## src/rtl/microsequencer.sv

```systemverilog
// Microinstruction sequencer: T-state counter, hard-wired fetch steps, ROM pass-through,
// run/halt/single-step/wait pacing. Optional instruction counter via MICROSEQUENCER_ICOUNT_EN.
module microsequencer #(
  parameter int unsigned TBITS     = 3,
  parameter bit          START_RUN = 1'b1
) (
  input  logic                 clk,
  input  logic                 reset_bar,
  input  logic [7:0]           opcode,
  input  logic [15:0]          urom_data,
  input  logic                 run,
  input  logic                 step,
  input  logic                 wait_req,
  output logic [8+TBITS-1:0]   urom_addr,
  output logic [15:0]          uinstr,
  output logic [TBITS-1:0]     tstate,
  output logic                 halted,
`ifdef MICROSEQUENCER_ICOUNT_EN
  output logic [15:0]          icount,
`endif
  output logic                 instr_done
);

  localparam logic [15:0] UI_NOP    = 16'h8000;
  localparam logic [15:0] UI_FETCH0 = 16'h8020;
  localparam logic [15:0] UI_FETCH1 = 16'hB440;

  typedef enum logic {
    ST_HALT = 1'b0,
    ST_RUN  = 1'b1
  } state_t;

  localparam state_t         RESET_STATE = START_RUN ? ST_RUN : ST_HALT;
  localparam logic [TBITS-1:0] T_LAST    = '1;

  state_t           state_q, state_d;
  logic [TBITS-1:0] tstate_q, tstate_d;
  logic             pend_q, pend_d;
  logic             end_of_instr;
  logic             rt;

  always_ff @(posedge clk or negedge reset_bar) begin
    if (!reset_bar) begin
      state_q  <= RESET_STATE;
      tstate_q <= '0;
      pend_q   <= 1'b0;
    end else begin
      state_q  <= state_d;
      tstate_q <= tstate_d;
      pend_q   <= pend_d;
    end
  end

  always_comb begin
    rt           = urom_data[15] & urom_data[11];
    end_of_instr = 1'b0;
    uinstr       = urom_data;
    state_d      = state_q;
    tstate_d     = tstate_q;
    pend_d       = pend_q;
    if (state_q == ST_HALT) begin
      uinstr   = UI_NOP;
      tstate_d = '0;
      if (run) begin
        state_d = ST_RUN;
        pend_d  = 1'b0;
      end else if (step) begin
        state_d = ST_RUN;
        pend_d  = 1'b1;
      end
    end else if (wait_req) begin
      uinstr = UI_NOP;
    end else begin
      if (tstate_q == TBITS'(0)) begin
        uinstr = UI_FETCH0;
      end else if (tstate_q == TBITS'(1)) begin
        uinstr = UI_FETCH1;
      end
      // RT is only meaningful once the ROM word is actually being issued (T>=2)
      end_of_instr = ((tstate_q >= TBITS'(2)) && rt) || (tstate_q == T_LAST);
      if (end_of_instr) begin
        tstate_d = '0;
        pend_d   = 1'b0;
        if (!run || pend_q) begin
          state_d = ST_HALT;
        end
      end else begin
        tstate_d = tstate_q + TBITS'(1);
      end
    end
  end

  assign urom_addr  = {opcode, tstate_q - TBITS'(2)};
  assign tstate     = tstate_q;
  assign halted     = (state_q == ST_HALT);
  assign instr_done = end_of_instr;

`ifdef MICROSEQUENCER_ICOUNT_EN
  logic [15:0] icount_q;

  always_ff @(posedge clk or negedge reset_bar) begin
    if (!reset_bar) begin
      icount_q <= '0;
    end else if (end_of_instr) begin
      icount_q <= icount_q + 16'd1;
    end
  end

  assign icount = icount_q;
`endif

endmodule

```

## config.mk

```make
export PLATFORM = ihp-sg13g2
export DESIGN_NAME = microsequencer
export DESIGN_NICKNAME = d
export VERILOG_FILES = /design/src/rtl/microsequencer.sv
export SDC_FILE = /design/constraint.sdc
export NUM_CORES = 1
export LEC_CHECK = 0
export ABC_AREA = 1
export BUFFER_PORTS_ARGS = -buffer_cell sg13g2_buf_2
export CORE_AREA = 20 20 83 86
export CTS_BUF_LIST = sg13g2_buf_8
export DETAILED_ROUTE_END_ITERATION = 12
export DIE_AREA = 0 0 103 106
export SETUP_SLACK_MARGIN = 0.5
export SLEW_MARGIN = 15
export SYNTH_ARGS = -nofsm -noshare
export SYNTH_HDL_FRONTEND = slang
export SYNTH_SLANG_ARGS = --single-unit
```

## constraint.sdc

```tcl
create_clock -name clk -period 1.62 [get_ports clk]
set_clock_uncertainty 0.05 [all_clocks]
set_input_delay 0.162 -clock clk [delete_from_list [all_inputs] [get_ports clk]]
set_output_delay 0.162 -clock clk [all_outputs]
set_load 0.01 [all_outputs]
```

==> metrics.yaml, run 1 <==
setup_path:
  reg2regPathDepth: 8
  critical_path_required_ns: 1.41
  path_cells: "nor2_2 > inv_4 > o21ai_1 > a21oi_1 > buf_2"
  arrival_ns: 0.84
  r2r_start: "tstate[0]"
  r2r_end: "state_q"
  worstPathMaxFanout: 5
  critical-path-slowest-cell: "dfrbpq_2"
  cp-end-kind: "output pin"
  startpoint_type: "register"
  crit_type: "register to output pin"
  critPathMaxStageDelay_ns: 0.20
  r2r_slack_ns: 0.76
placed_design:
  placed_area_um2: 1172
  routabilityCongestion: 0.5581
  port_buffers: 44
  post-place-cells: 111
  dp_hpwl_um: 2472
synthesis:
  ys_warn_count: 1
  synthTopCellsByArea: "dfrbpq_1 (29%), nor2b_1 (13%), buf_1 (7.9%)"
  avgSynthCellArea_um2: 11.08
  synth_top_area_share_pct: 29.48
  ys_top_cells_by_count: "inv_1 (12), nor2b_1 (12), buf_1 (9), a21oi_1 (7)"
  synth_largest_area_cell: "dfrbpq_1"
  yosys_register_bits: 5
  syn_area_um2: 831.0
  seq_area_frac_synth_pct: 29.48
  syn_inst: 75
  synth_nets: 104
  ys.flop_type: "dfrbpq_1"
  post_synth_num_cell_types: 18
floorplan:
  initial_core_util_pct: 22.02
  ios: 61
  die_w_um: 103
  rows: 16
  dieArea_um2: 10920
  dieHeight_um: 106
  nWellTaps: 0
  core-area_um2: 3774
power:
  peakVddDrop_v: 0.005953
  p_per_area_nw_per_um2: 703.6
  finalPower_mw: 0.9128
  p_leak_nw: 157.8
hold_path:
  hp-class: "primary input to asynchronous set/reset pin"
clock_network:
  htreeDepth: 1
  insertion_delay_ns: 0.12
  cts_tree: "done"
  clk_path_buf_depth: 2
  cts_sinks: 5
  ctsHoldBuffers: 0
  path_clk_slew_ns: 0.02
  cts_buffers: 3
  root_buffer: "buf_8"
drt:
  avgRoutedWirePerCell_um: 23.80
  routed_wl_um: 2832
  drtIter0Drc: 24
  first_pass_iters: 4
  vias_per_cell: 4.706
  vias: 560
  antenna_left: 0
  drc: 0
global_routing:
  grt_use_total_pct: 3.410
  grt_overflow: 0
  grt_max_degree: 9
  antenna_found_initial: 0
  grt_pass1_vias: 572
  grt_pass1_wl_um: 3816
finish:
  fin_util_pct: 34.38
  fin_nets: 149
  final_area_um2: 1297
  fill_cells: 279
  n_antenna_cell: 0
  areaGrowthSynthToFinish_pct: 56.11
  drive_above_1_share_pct: 55.46
  fin_cells: 119
sta:
  period_minus_slack_ns: 1.056
  slew_headroom_pct: 91.84
  setup_viol: 0
  rsz0062_at_grt: "no"
  max_freq_ghz: 0.9466
  finalSetupTns_ns: 0
  hold_viol: 0
  worst_pin_slew_ns: 0.2046
  slew_violations: 0
  post-route-period-util_pct: 65.21
  drv_fanout: 0
flow_run:
  maxCapViolations: 0
run_status:
  status: "finished clean"
flip-flops by register name, summed over array words and instances (netlist names):
| signal | count |
|---|---|
| tstate | 3 |
| pend_q | 1 |
| state_q | 1 |
cell families after synthesis:
kind of cell           Yosys count  synth area share (%)
AO/OA/AOI/OAI                   12                 13.75
flip-flops                       5                 29.48
XOR/XNOR                         1                 1.747
AND/OR/NAND/NOR                 33                 36.25
buffers and inverters           24                 18.78
final cells by class:
class                   instances  area (um2)  area share, %
clock buffers                   3       70.76          5.455
clock inverters                 1       5.443         0.4196
inverters                      15       92.53          7.133
multi-input cells              46       433.6          33.43
flip-flops and latches          5       250.4          19.30
repair buffers                 49       444.5          34.27
power breakdown:
part / internal [mW] / total, mW / switching [mW]
sequential: 0.243 / 0.287 / 0.0446
combinational: 0.205 / 0.447 / 0.242
clock: 0.137 / 0.179 / 0.0412
critical path: cells and delay by family (launching register included):
kind,cells,cell delay (ns)
AOI/OAI and AO/OA,2,0.26
buffers and inverters,2,0.15
DFF,1,0.20
and+or+nand+nor,1,0.12
timing repair:
| action | 4_1_cts | 5_1_grt |
|---|---|---|
| setup buffers | 1 | 3 |
| pin swaps | 1 | 4 |
| gates resized for setup | 1 | 7 |
| gates cloned | 0 | 0 |
| endpoints found under the setup margin | 8 | 12 |
layout by cell type (no fill, tap or decap), types with 3 or more instances in the layout:
cell / instances
buf_1: 3
nand2_2: 6
nor2b_1: 11
inv_2: 3
buf_8: 3
a21oi_1: 7
nand2_1: 6
inv_1: 12
dfrbpq_2: 3
buf_2: 45
o21ai_1: 3
nor2_2: 3
per-layer routing:
| metal | up-vias | wire length, um | GRT usage [%] |
|---|---|---|---|
| Metal5 | - | 0 | 0 |
| Metal2 | 245 | 1808 | 9.747 |
| Metal4 | 0 | 19 | 0.09195 |
| Metal1 | 309 | - | - |
| Metal3 | 6 | 1003 | 4.608 |
per-stage QoR:
step / setup slack (ns) / hold WS [ns]
global placement: 0.6047 / 0.2454
finish: 0.5636 / 0.2075
global route: 0.5038 / 0.2077
detailed placement: 0.5495 / 0.2560
floorplan: 0.7985 / 0.2090
CTS: 0.5128 / 0.2080
worst max path at each step:
stage | cells past startpoint | startpoint | to | slack (ns)
6_report | 5 | tstate[2] | uinstr[13] | 0.56
5_1_grt | 5 | tstate[2] | uinstr[13] | 0.50
4_1_cts | 7 | state_q | uinstr[4] | 0.51
3_5_place_dp | 8 | wait_req | uinstr[4] | 0.55
3_3_place_gp | 8 | wait_req | uinstr[4] | 0.60
2_1_floorplan | 5 | state_q | uinstr[0] | 0.80
No activity file was read; power rests on OpenSTA's default activity.
==> inputs of run 2 (changes only) <==
ABC_AREA = 0   (was 1)
clock period = 0.8 ns   (was 1.62 ns; I/O delays follow)
==> run 2 against run 1 <==
The flow now finishes with violations (setup timing). Register-to-register slack worse by 0.83 ns. Design area is 35% higher. Wire length is 16% higher. Combinational power grew to 4.0 times the previous value. First-iteration DRC count is 96% higher. Synthesized cell count is 1.3% lower. Final cell count is 12% higher. Area after synthesis is 10% higher. Power grew to 3.0 times the previous value. Critical path type unchanged. Largest cell class unchanged. Highest routed layer unchanged.
==> metrics.yaml, run 2 <==
run_status:
  status: "finished, violations left"
  violations: "setup timing"
global_routing:
  grt_max_degree: 9  # unchanged
  grt_overflow: 0  # unchanged
  grt_use_total_pct: 4.142  # +0.73 points
  grt_pass1_vias: 724  # +27%
  antenna_found_initial: 0  # unchanged
  grt_pass1_wl_um: 4845  # +27%
clock_network:
  ctsHoldBuffers: 0  # unchanged
  root_buffer: "buf_8"
  insertion_delay_ns: 0.12  # about the same
  cts_buffers: 3  # unchanged
  cts_tree: "done"
  htreeDepth: 1  # unchanged
  cts_sinks: 5  # unchanged
  path_clk_slew_ns: 0.02  # about the same
  clk_path_buf_depth: 2  # unchanged
placed_design:
  port_buffers: 44  # unchanged
  dp_hpwl_um: 2643  # +6.9%
  place_ws_ns: -0.01025  # -0.5597 ns
  routabilityCongestion: 0.5884  # +5.4%
synthesis:
  yosys_register_bits: 5  # unchanged
  post-synth-top-count-cell: "and2_1"
  ys_warn_count: 1  # unchanged
  synthMuxAreaShare_pct: 0  # unchanged
  yosys.area_share.xor_xnor_pct: 1.587  # -0.16 points
  ys_top_cells_by_count: "and2_1 (11), a21oi_1 (10), buf_1 (9), o21ai_1 (9), dfrbpq_1 (5)"
  ys.flop_type: "dfrbpq_1"
  seq_area_frac_synth_pct: 26.79  # -2.7 points
  synth_compound_gate_area_share_pct: 22.81  # +9.1 points
  avgSynthCellArea_um2: 12.36  # +12%
  synth_top_area_share_pct: 26.79  # -2.7 points
  synthSimpleGateAreaFrac_pct: 29.96  # -6.3 points
  post_synth_num_cell_types: 22  # +4
  syn_inst: 74  # -1.3%
  synthTopCellsByArea: "dfrbpq_1 (27%), and2_1 (11%), a21oi_1 (9.9%)"
  synth_nets: 103  # -0.96%
  synth_largest_area_cell: "dfrbpq_1"
  syn_area_um2: 914.5  # +10%
  synth_comb_area_leader: "simple AND/OR/NAND/NOR gates"
sta:
  post-route-period-util_pct: 114.1
  worst_pin_slew_ns: 0.1332  # -0.07140 ns
  setup_viol: 21  # +21
  rsz0062_at_grt: "yes"
  hold_viol: 0  # unchanged
  slew_headroom_pct: 94.69  # +2.8 points
  finalWorstSetupSlack_ns: -0.1128  # -0.6764 ns
  max_freq_ghz: 1.096
  drv_fanout: 0  # unchanged
  slew_violations: 0  # unchanged
  period_minus_slack_ns: 0.9128
setup_path:
  path_cells: "or2_1 > nor2_2 > buf_8 > and2_1 > buf_2"
  r2r_slack_ns: -0.07  # -0.83 ns
  critPathTopFamily: "simple AND/OR/NAND/NOR gates"
  reg2regPathDepth: 5  # -3
  cp-end-kind: "output pin"
  startpoint_type: "register"
  r2r_start: "tstate[2]"
  critical-path-slowest-cell: "dfrbpq_2"
  crit_buf_inv: 2  # unchanged
  critical_path_required_ns: 0.67  # -0.74 ns
  crit_type: "register to output pin"
  cp.depth: 5  # unchanged
  r2r_end: "pend_q"
  critPathMaxStageDelay_ns: 0.17  # -0.03 ns
  worstPathMaxFanout: 8  # +3
  setup.worst_path.start: "state_q"
  arrival_ns: 0.78  # -0.06 ns
  cp-endpoint: "uinstr[3]"
floorplan:
  rows: 16  # unchanged
  dieHeight_um: 106  # unchanged
  nWellTaps: 0  # unchanged
  ios: 61  # unchanged
  dieArea_um2: 10920  # unchanged
  core-area_um2: 3774  # unchanged
  die_w_um: 103  # unchanged
  initial_core_util_pct: 24.23  # +2.2 points
finish:
  final_common_cell: "buf_2"
  fin_util_pct: 46.44  # +12 points
  most-common-layout-cells: "buf_2 (41), buf_8 (19), and2_1 (11)"
  drive_above_1_share_pct: 55.64  # +0.18 points
  largest_reg_flops: 3  # unchanged
  n_antenna_cell: 0  # unchanged
  seqCellArea_um2: 252.2  # +0.72%
  areaGrowthSynthToFinish_pct: 91.67
  fin_nets: 163  # +9.4%
  multi_input_comb_area_um2: 522.5  # +21%
  fill_cells: 243  # -13%
power:
  p_leak_nw: 143.5  # -9.1%
  peakVddDrop_v: 0.01204  # +100%
  p_per_area_nw_per_um2: 1551  # +120%
flow_run:
  maxCapViolations: 0  # unchanged
drt:
  dr_wl_metal4_um: 21  # +11%
  metal2_length_um: 1580  # -13%
  drtIter0Drc: 47  # +96%
  first_pass_iters: 3  # -1
  routed-wl-metal3_um: 1685  # +68%
  vias_per_cell: 5.271  # +12%
  avgRoutedWirePerCell_um: 24.71  # +3.8%
  dr.max_layer_used: "Metal4"
  vias: 701  # +25%
  antenna_left: 0  # unchanged
  drc: 0  # unchanged
  routed_wl_um: 3287  # +16%
hold_path:
  hp-class: "primary input to register"
[run 2: how the worst min path moves through the flow]
stage / start / slack (ns) / cells after the start / end
after global placement: opcode[6] / 0.11 / 0 / urom_addr[9]
after global routing: run / 0.09 / 2 / pend_q
after floorplan: run / 0.11 / 1 / pend_q
after detailed placement: opcode[6] / 0.11 / 0 / urom_addr[9]
final: run / 0.08 / 2 / pend_q
after CTS: run / 0.07 / 2 / pend_q
[run 2: cell type report]
class / instances / area share [%]
timing repair buffer: 68 / 49.48
multi-input combinational: 52 / 29.81
sequential: 5 / 14.39
clock buffer: 3 / 4.037
inverter: 4 / 1.967
clock inverter: 1 / 0.3106
[run 2: kinds of logic after synthesis]
logic type	Yosys count
compound gates	22
xor+xnor	1
buf+inv	17
flops	5
simple gates	29
[run 2: power breakdown]
part | total, mW | internal (mW) | switching, mW
Sequential | 0.567 | 0.493 | 0.0743
Clock | 0.362 | 0.278 | 0.0835
Combinational | 1.79 | 1.09 | 0.697
[run 2: timing repair]
| action | 4_1_cts | 5_1_grt |
|---|---|---|
| setup buffers | 7 | 5 |
| endpoints found under the setup margin | 29 | 29 |
| gates resized for setup | 17 | 15 |
| pin swaps | 13 | 11 |
[run 2: routing by layer]
| metal | global-route usage [%] | vias to the layer above |
|---|---|---|
| Metal4 | 0.09195 | 0 |
| Metal3 | 7.439 | 10 |
| Metal2 | 9.287 | 325 |
| Metal5 | 0 | - |
| Metal1 | - | 366 |
[run 2: metrics by stage]
stage | area [um2] | setup TNS [ns] | hold WS [ns] | total power [mW] | instances
finish | 1753 | -1.828 | 0.07619 | 2.718 | 133
global route | 1753 | -3.106 | 0.08732 | 2.869 | 133
CTS | 1589 | -1.844 | 0.06950 | 2.436 | 128
detailed placement | 1310 | -0.01294 | 0.1100 | 1.650 | 117
global placement | 1310 | 0 | 0.1100 | 1.632 | 117
floorplan | 943.5 | 0 | 0.1109 | 1.234 | 74
[run 2: worst register-to-register path: cells and delay by family (launching register included)]
kind | cells | stage delay (ns)
AOI/OAI and AO/OA | 3 | 0.33
DFF | 1 | 0.21
buffers and inverters | 2 | 0.14
==> inputs of run 3 (changes only) <==
CELL_PAD_IN_SITES_DETAIL_PLACEMENT = 0   (was not set)
CELL_PAD_IN_SITES_GLOBAL_PLACEMENT = 1   (was not set)
PLACE_DENSITY_LB_ADDON = 0.1   (was not set)
clock period = 0.95 ns   (was 0.8 ns; I/O delays follow)
==> run 3 against run 2 <==
The flow now finishes without violations. Hold slack improved by 0.012 ns. Setup slack improved by 0.12 ns. Flip-flop and latch count unchanged. Sequential share of layout area increased by 0.48 points. Register-to-register slack improved by 0.15 ns. Non-clock buffer count increased by 3. First-iteration DRC count decreased by 55%. Critical path depth unchanged. Clock-buffer cell count unchanged. Via count decreased by 2.3%. Wire length decreased by 2.3%. Sequential power decreased by 18%.
==> metrics.yaml, run 3 (synthesized netlist as in run 2, its figures left out) <==
finish:
  largest_reg_flops: 3  # unchanged
  fin_util_pct: 44.95  # -1.5 points
  final_common_cell: "buf_2"
  most-common-layout-cells: "buf_2 (49), buf_8 (15), and2_1 (11)"
  n_antenna_cell: 0  # unchanged
  seqCellArea_um2: 252.2  # unchanged
  fill_cells: 239  # -1.6%
  areaGrowthSynthToFinish_pct: 85.52
  drive_above_1_share_pct: 58.09  # +2.4 points
  fin_nets: 166  # +1.8%
  multi_input_comb_area_um2: 524.4  # +0.35%
  fin_cells: 136  # +2.3%
sta:
  rsz0062_at_grt: "yes"
  hold_viol: 0  # unchanged
  slew_violations: 0  # unchanged
  setup_viol: 0  # -100%
  max_freq_ghz: 1.063
  drv_fanout: 0  # unchanged
  slew_headroom_pct: 94.28  # -0.41 points
  worst_pin_slew_ns: 0.1434  # +0.01024 ns
  whs_ns: 0.08823  # +0.01204 ns
  period_minus_slack_ns: 0.9403
  post-route-period-util_pct: 98.98
clock_network:
  htreeDepth: 1  # unchanged
  path_clk_slew_ns: 0.02  # about the same
  cts_buffers: 3  # unchanged
  cts_tree: "done"
  insertion_delay_ns: 0.12  # about the same
  cts_sinks: 5  # unchanged
  clk_path_buf_depth: 2  # unchanged
  ctsHoldBuffers: 0  # unchanged
  root_buffer: "buf_8"
power:
  p_leak_nw: 146.3  # +2.0%
  p_per_area_nw_per_um2: 1276  # -18%
  peakVddDrop_v: 0.008425  # -30%
drt:
  drc: 0  # unchanged
  metal2_length_um: 1721  # +8.9%
  vias_per_cell: 5.037  # -4.4%
  vias: 685  # -2.3%
  routed-wl-metal3_um: 1488  # -12%
  first_pass_iters: 2  # -1
  antenna_left: 0  # unchanged
  avgRoutedWirePerCell_um: 23.60  # -4.5%
  routed_wl_um: 3210  # -2.3%
  dr.max_layer_used: "Metal3"
  drtIter0Drc: 21  # -55%
  dr_wl_metal4_um: 0  # -100%
setup_path:
  critical_path_required_ns: 0.81  # +0.14 ns
  crit_type: "register to output pin"
  worstPathMaxFanout: 6  # -2
  startpoint_type: "register"
  r2r_end: "pend_q"
  r2r_start: "tstate[2]"
  cp-endpoint: "uinstr[12]"
  cp-end-kind: "output pin"
  reg2regPathDepth: 5  # unchanged
  r2r_slack_ns: 0.08  # +0.15 ns
  setup.worst_path.start: "tstate[2]"
  arrival_ns: 0.80  # +0.02 ns
floorplan:
  die_w_um: 103  # unchanged
  core-area_um2: 3774  # unchanged
  dieHeight_um: 106  # unchanged
  initial_core_util_pct: 24.23  # unchanged
  ios: 61  # unchanged
  dieArea_um2: 10920  # unchanged
  rows: 16  # unchanged
  nWellTaps: 0  # unchanged
placed_design:
  dp_hpwl_um: 2646  # about the same
  routabilityCongestion: 0.5543  # -5.8%
  port_buffers: 44  # unchanged
  post-place-cells: 114  # -2.6%
global_routing:
  grt_use_total_pct: 3.853  # -0.29 points
  grt_overflow: 0  # unchanged
  grt_pass1_wl_um: 4586  # -5.3%
  grt_pass1_vias: 701  # -3.2%
  antenna_found_initial: 0  # unchanged
  grt_max_degree: 9  # unchanged
hold_path:
  hp-start: "run"
  hp-class: "primary input to register"
run_status:
  status: "finished clean"
flow_run:
  maxCapViolations: 0  # unchanged
-- run 3: changes by cell type in the layout (fill, tap and decap cells not counted) --
cell,before,now
buf_16,1,0
nor2_2,3,2
buf_8,19,15
buf_4,0,1
buf_1,10,9
a21oi_2,2,3
a21oi_1,8,7
buf_2,41,49
inv_1,4,3
inv_2,0,1
nor2_1,0,1
-- run 3: where the power goes --
| group | switching, mW | total, mW | internal, mW |
|---|---|---|---|
| Clock | 0.0695 | 0.304 | 0.234 |
| Sequential | 0.0517 | 0.466 | 0.415 |
| Combinational | 0.573 | 1.39 | 0.820 |
-- run 3: critical path, stage by stage (launching register included) --
cell      delay, ns
dfrbpq_2       0.21
nor2_2         0.10
buf_2          0.11
nand2_2        0.08
a21oi_1        0.08
buf_2          0.09
-- run 3: timing repair --
action | CTS | global route
resized for setup | 18 | 17
setup endpoints to repair | 29 | 29
setup buffers | 9 | 9
pin swaps | 8 | 17
-- run 3: stage by stage --
step / power [mW] / instance area (um2) / TNS [ns] / setup slack (ns)
after floorplan: 1.039 / 943.5 / 0 / 0.1536
after global placement: 1.373 / 1274 / 0 / 0.07346
after detailed placement: 1.363 / 1274 / 0 / 0.06107
after CTS: 1.953 / 1535 / 0 / 0.009803
after global routing: 2.294 / 1696 / -0.2812 / -0.03816
final: 2.164 / 1696 / 0 / 0.009666
-- run 3: worst min path at each step --
| stage | endpoint | slack [ns] | depth (start not counted) |
|---|---|---|---|
| final | pend_q | 0.09 | 2 |
| after global routing | pend_q | 0.1 | 2 |
| after CTS | pend_q | 0.09 | 2 |
| after detailed placement | urom_addr[3] | 0.14 | 0 |
| after global placement | urom_addr[3] | 0.14 | 0 |
| after floorplan | pend_q | 0.13 | 1 |
-- run 3: cell type report --
type	instances	area share (%)
multi-input combinational	52	30.91
clock inverter	1	0.3209
clock buffer	3	4.171
timing repair buffer	71	47.59
sequential	5	14.87
inverter	4	2.139
-- run 3: per-layer routing --
layer	up-vias	track usage, %
Metal2	312	9.287
Metal4	0	0
Metal5	-	0
Metal3	0	6.517
Metal1	373	-
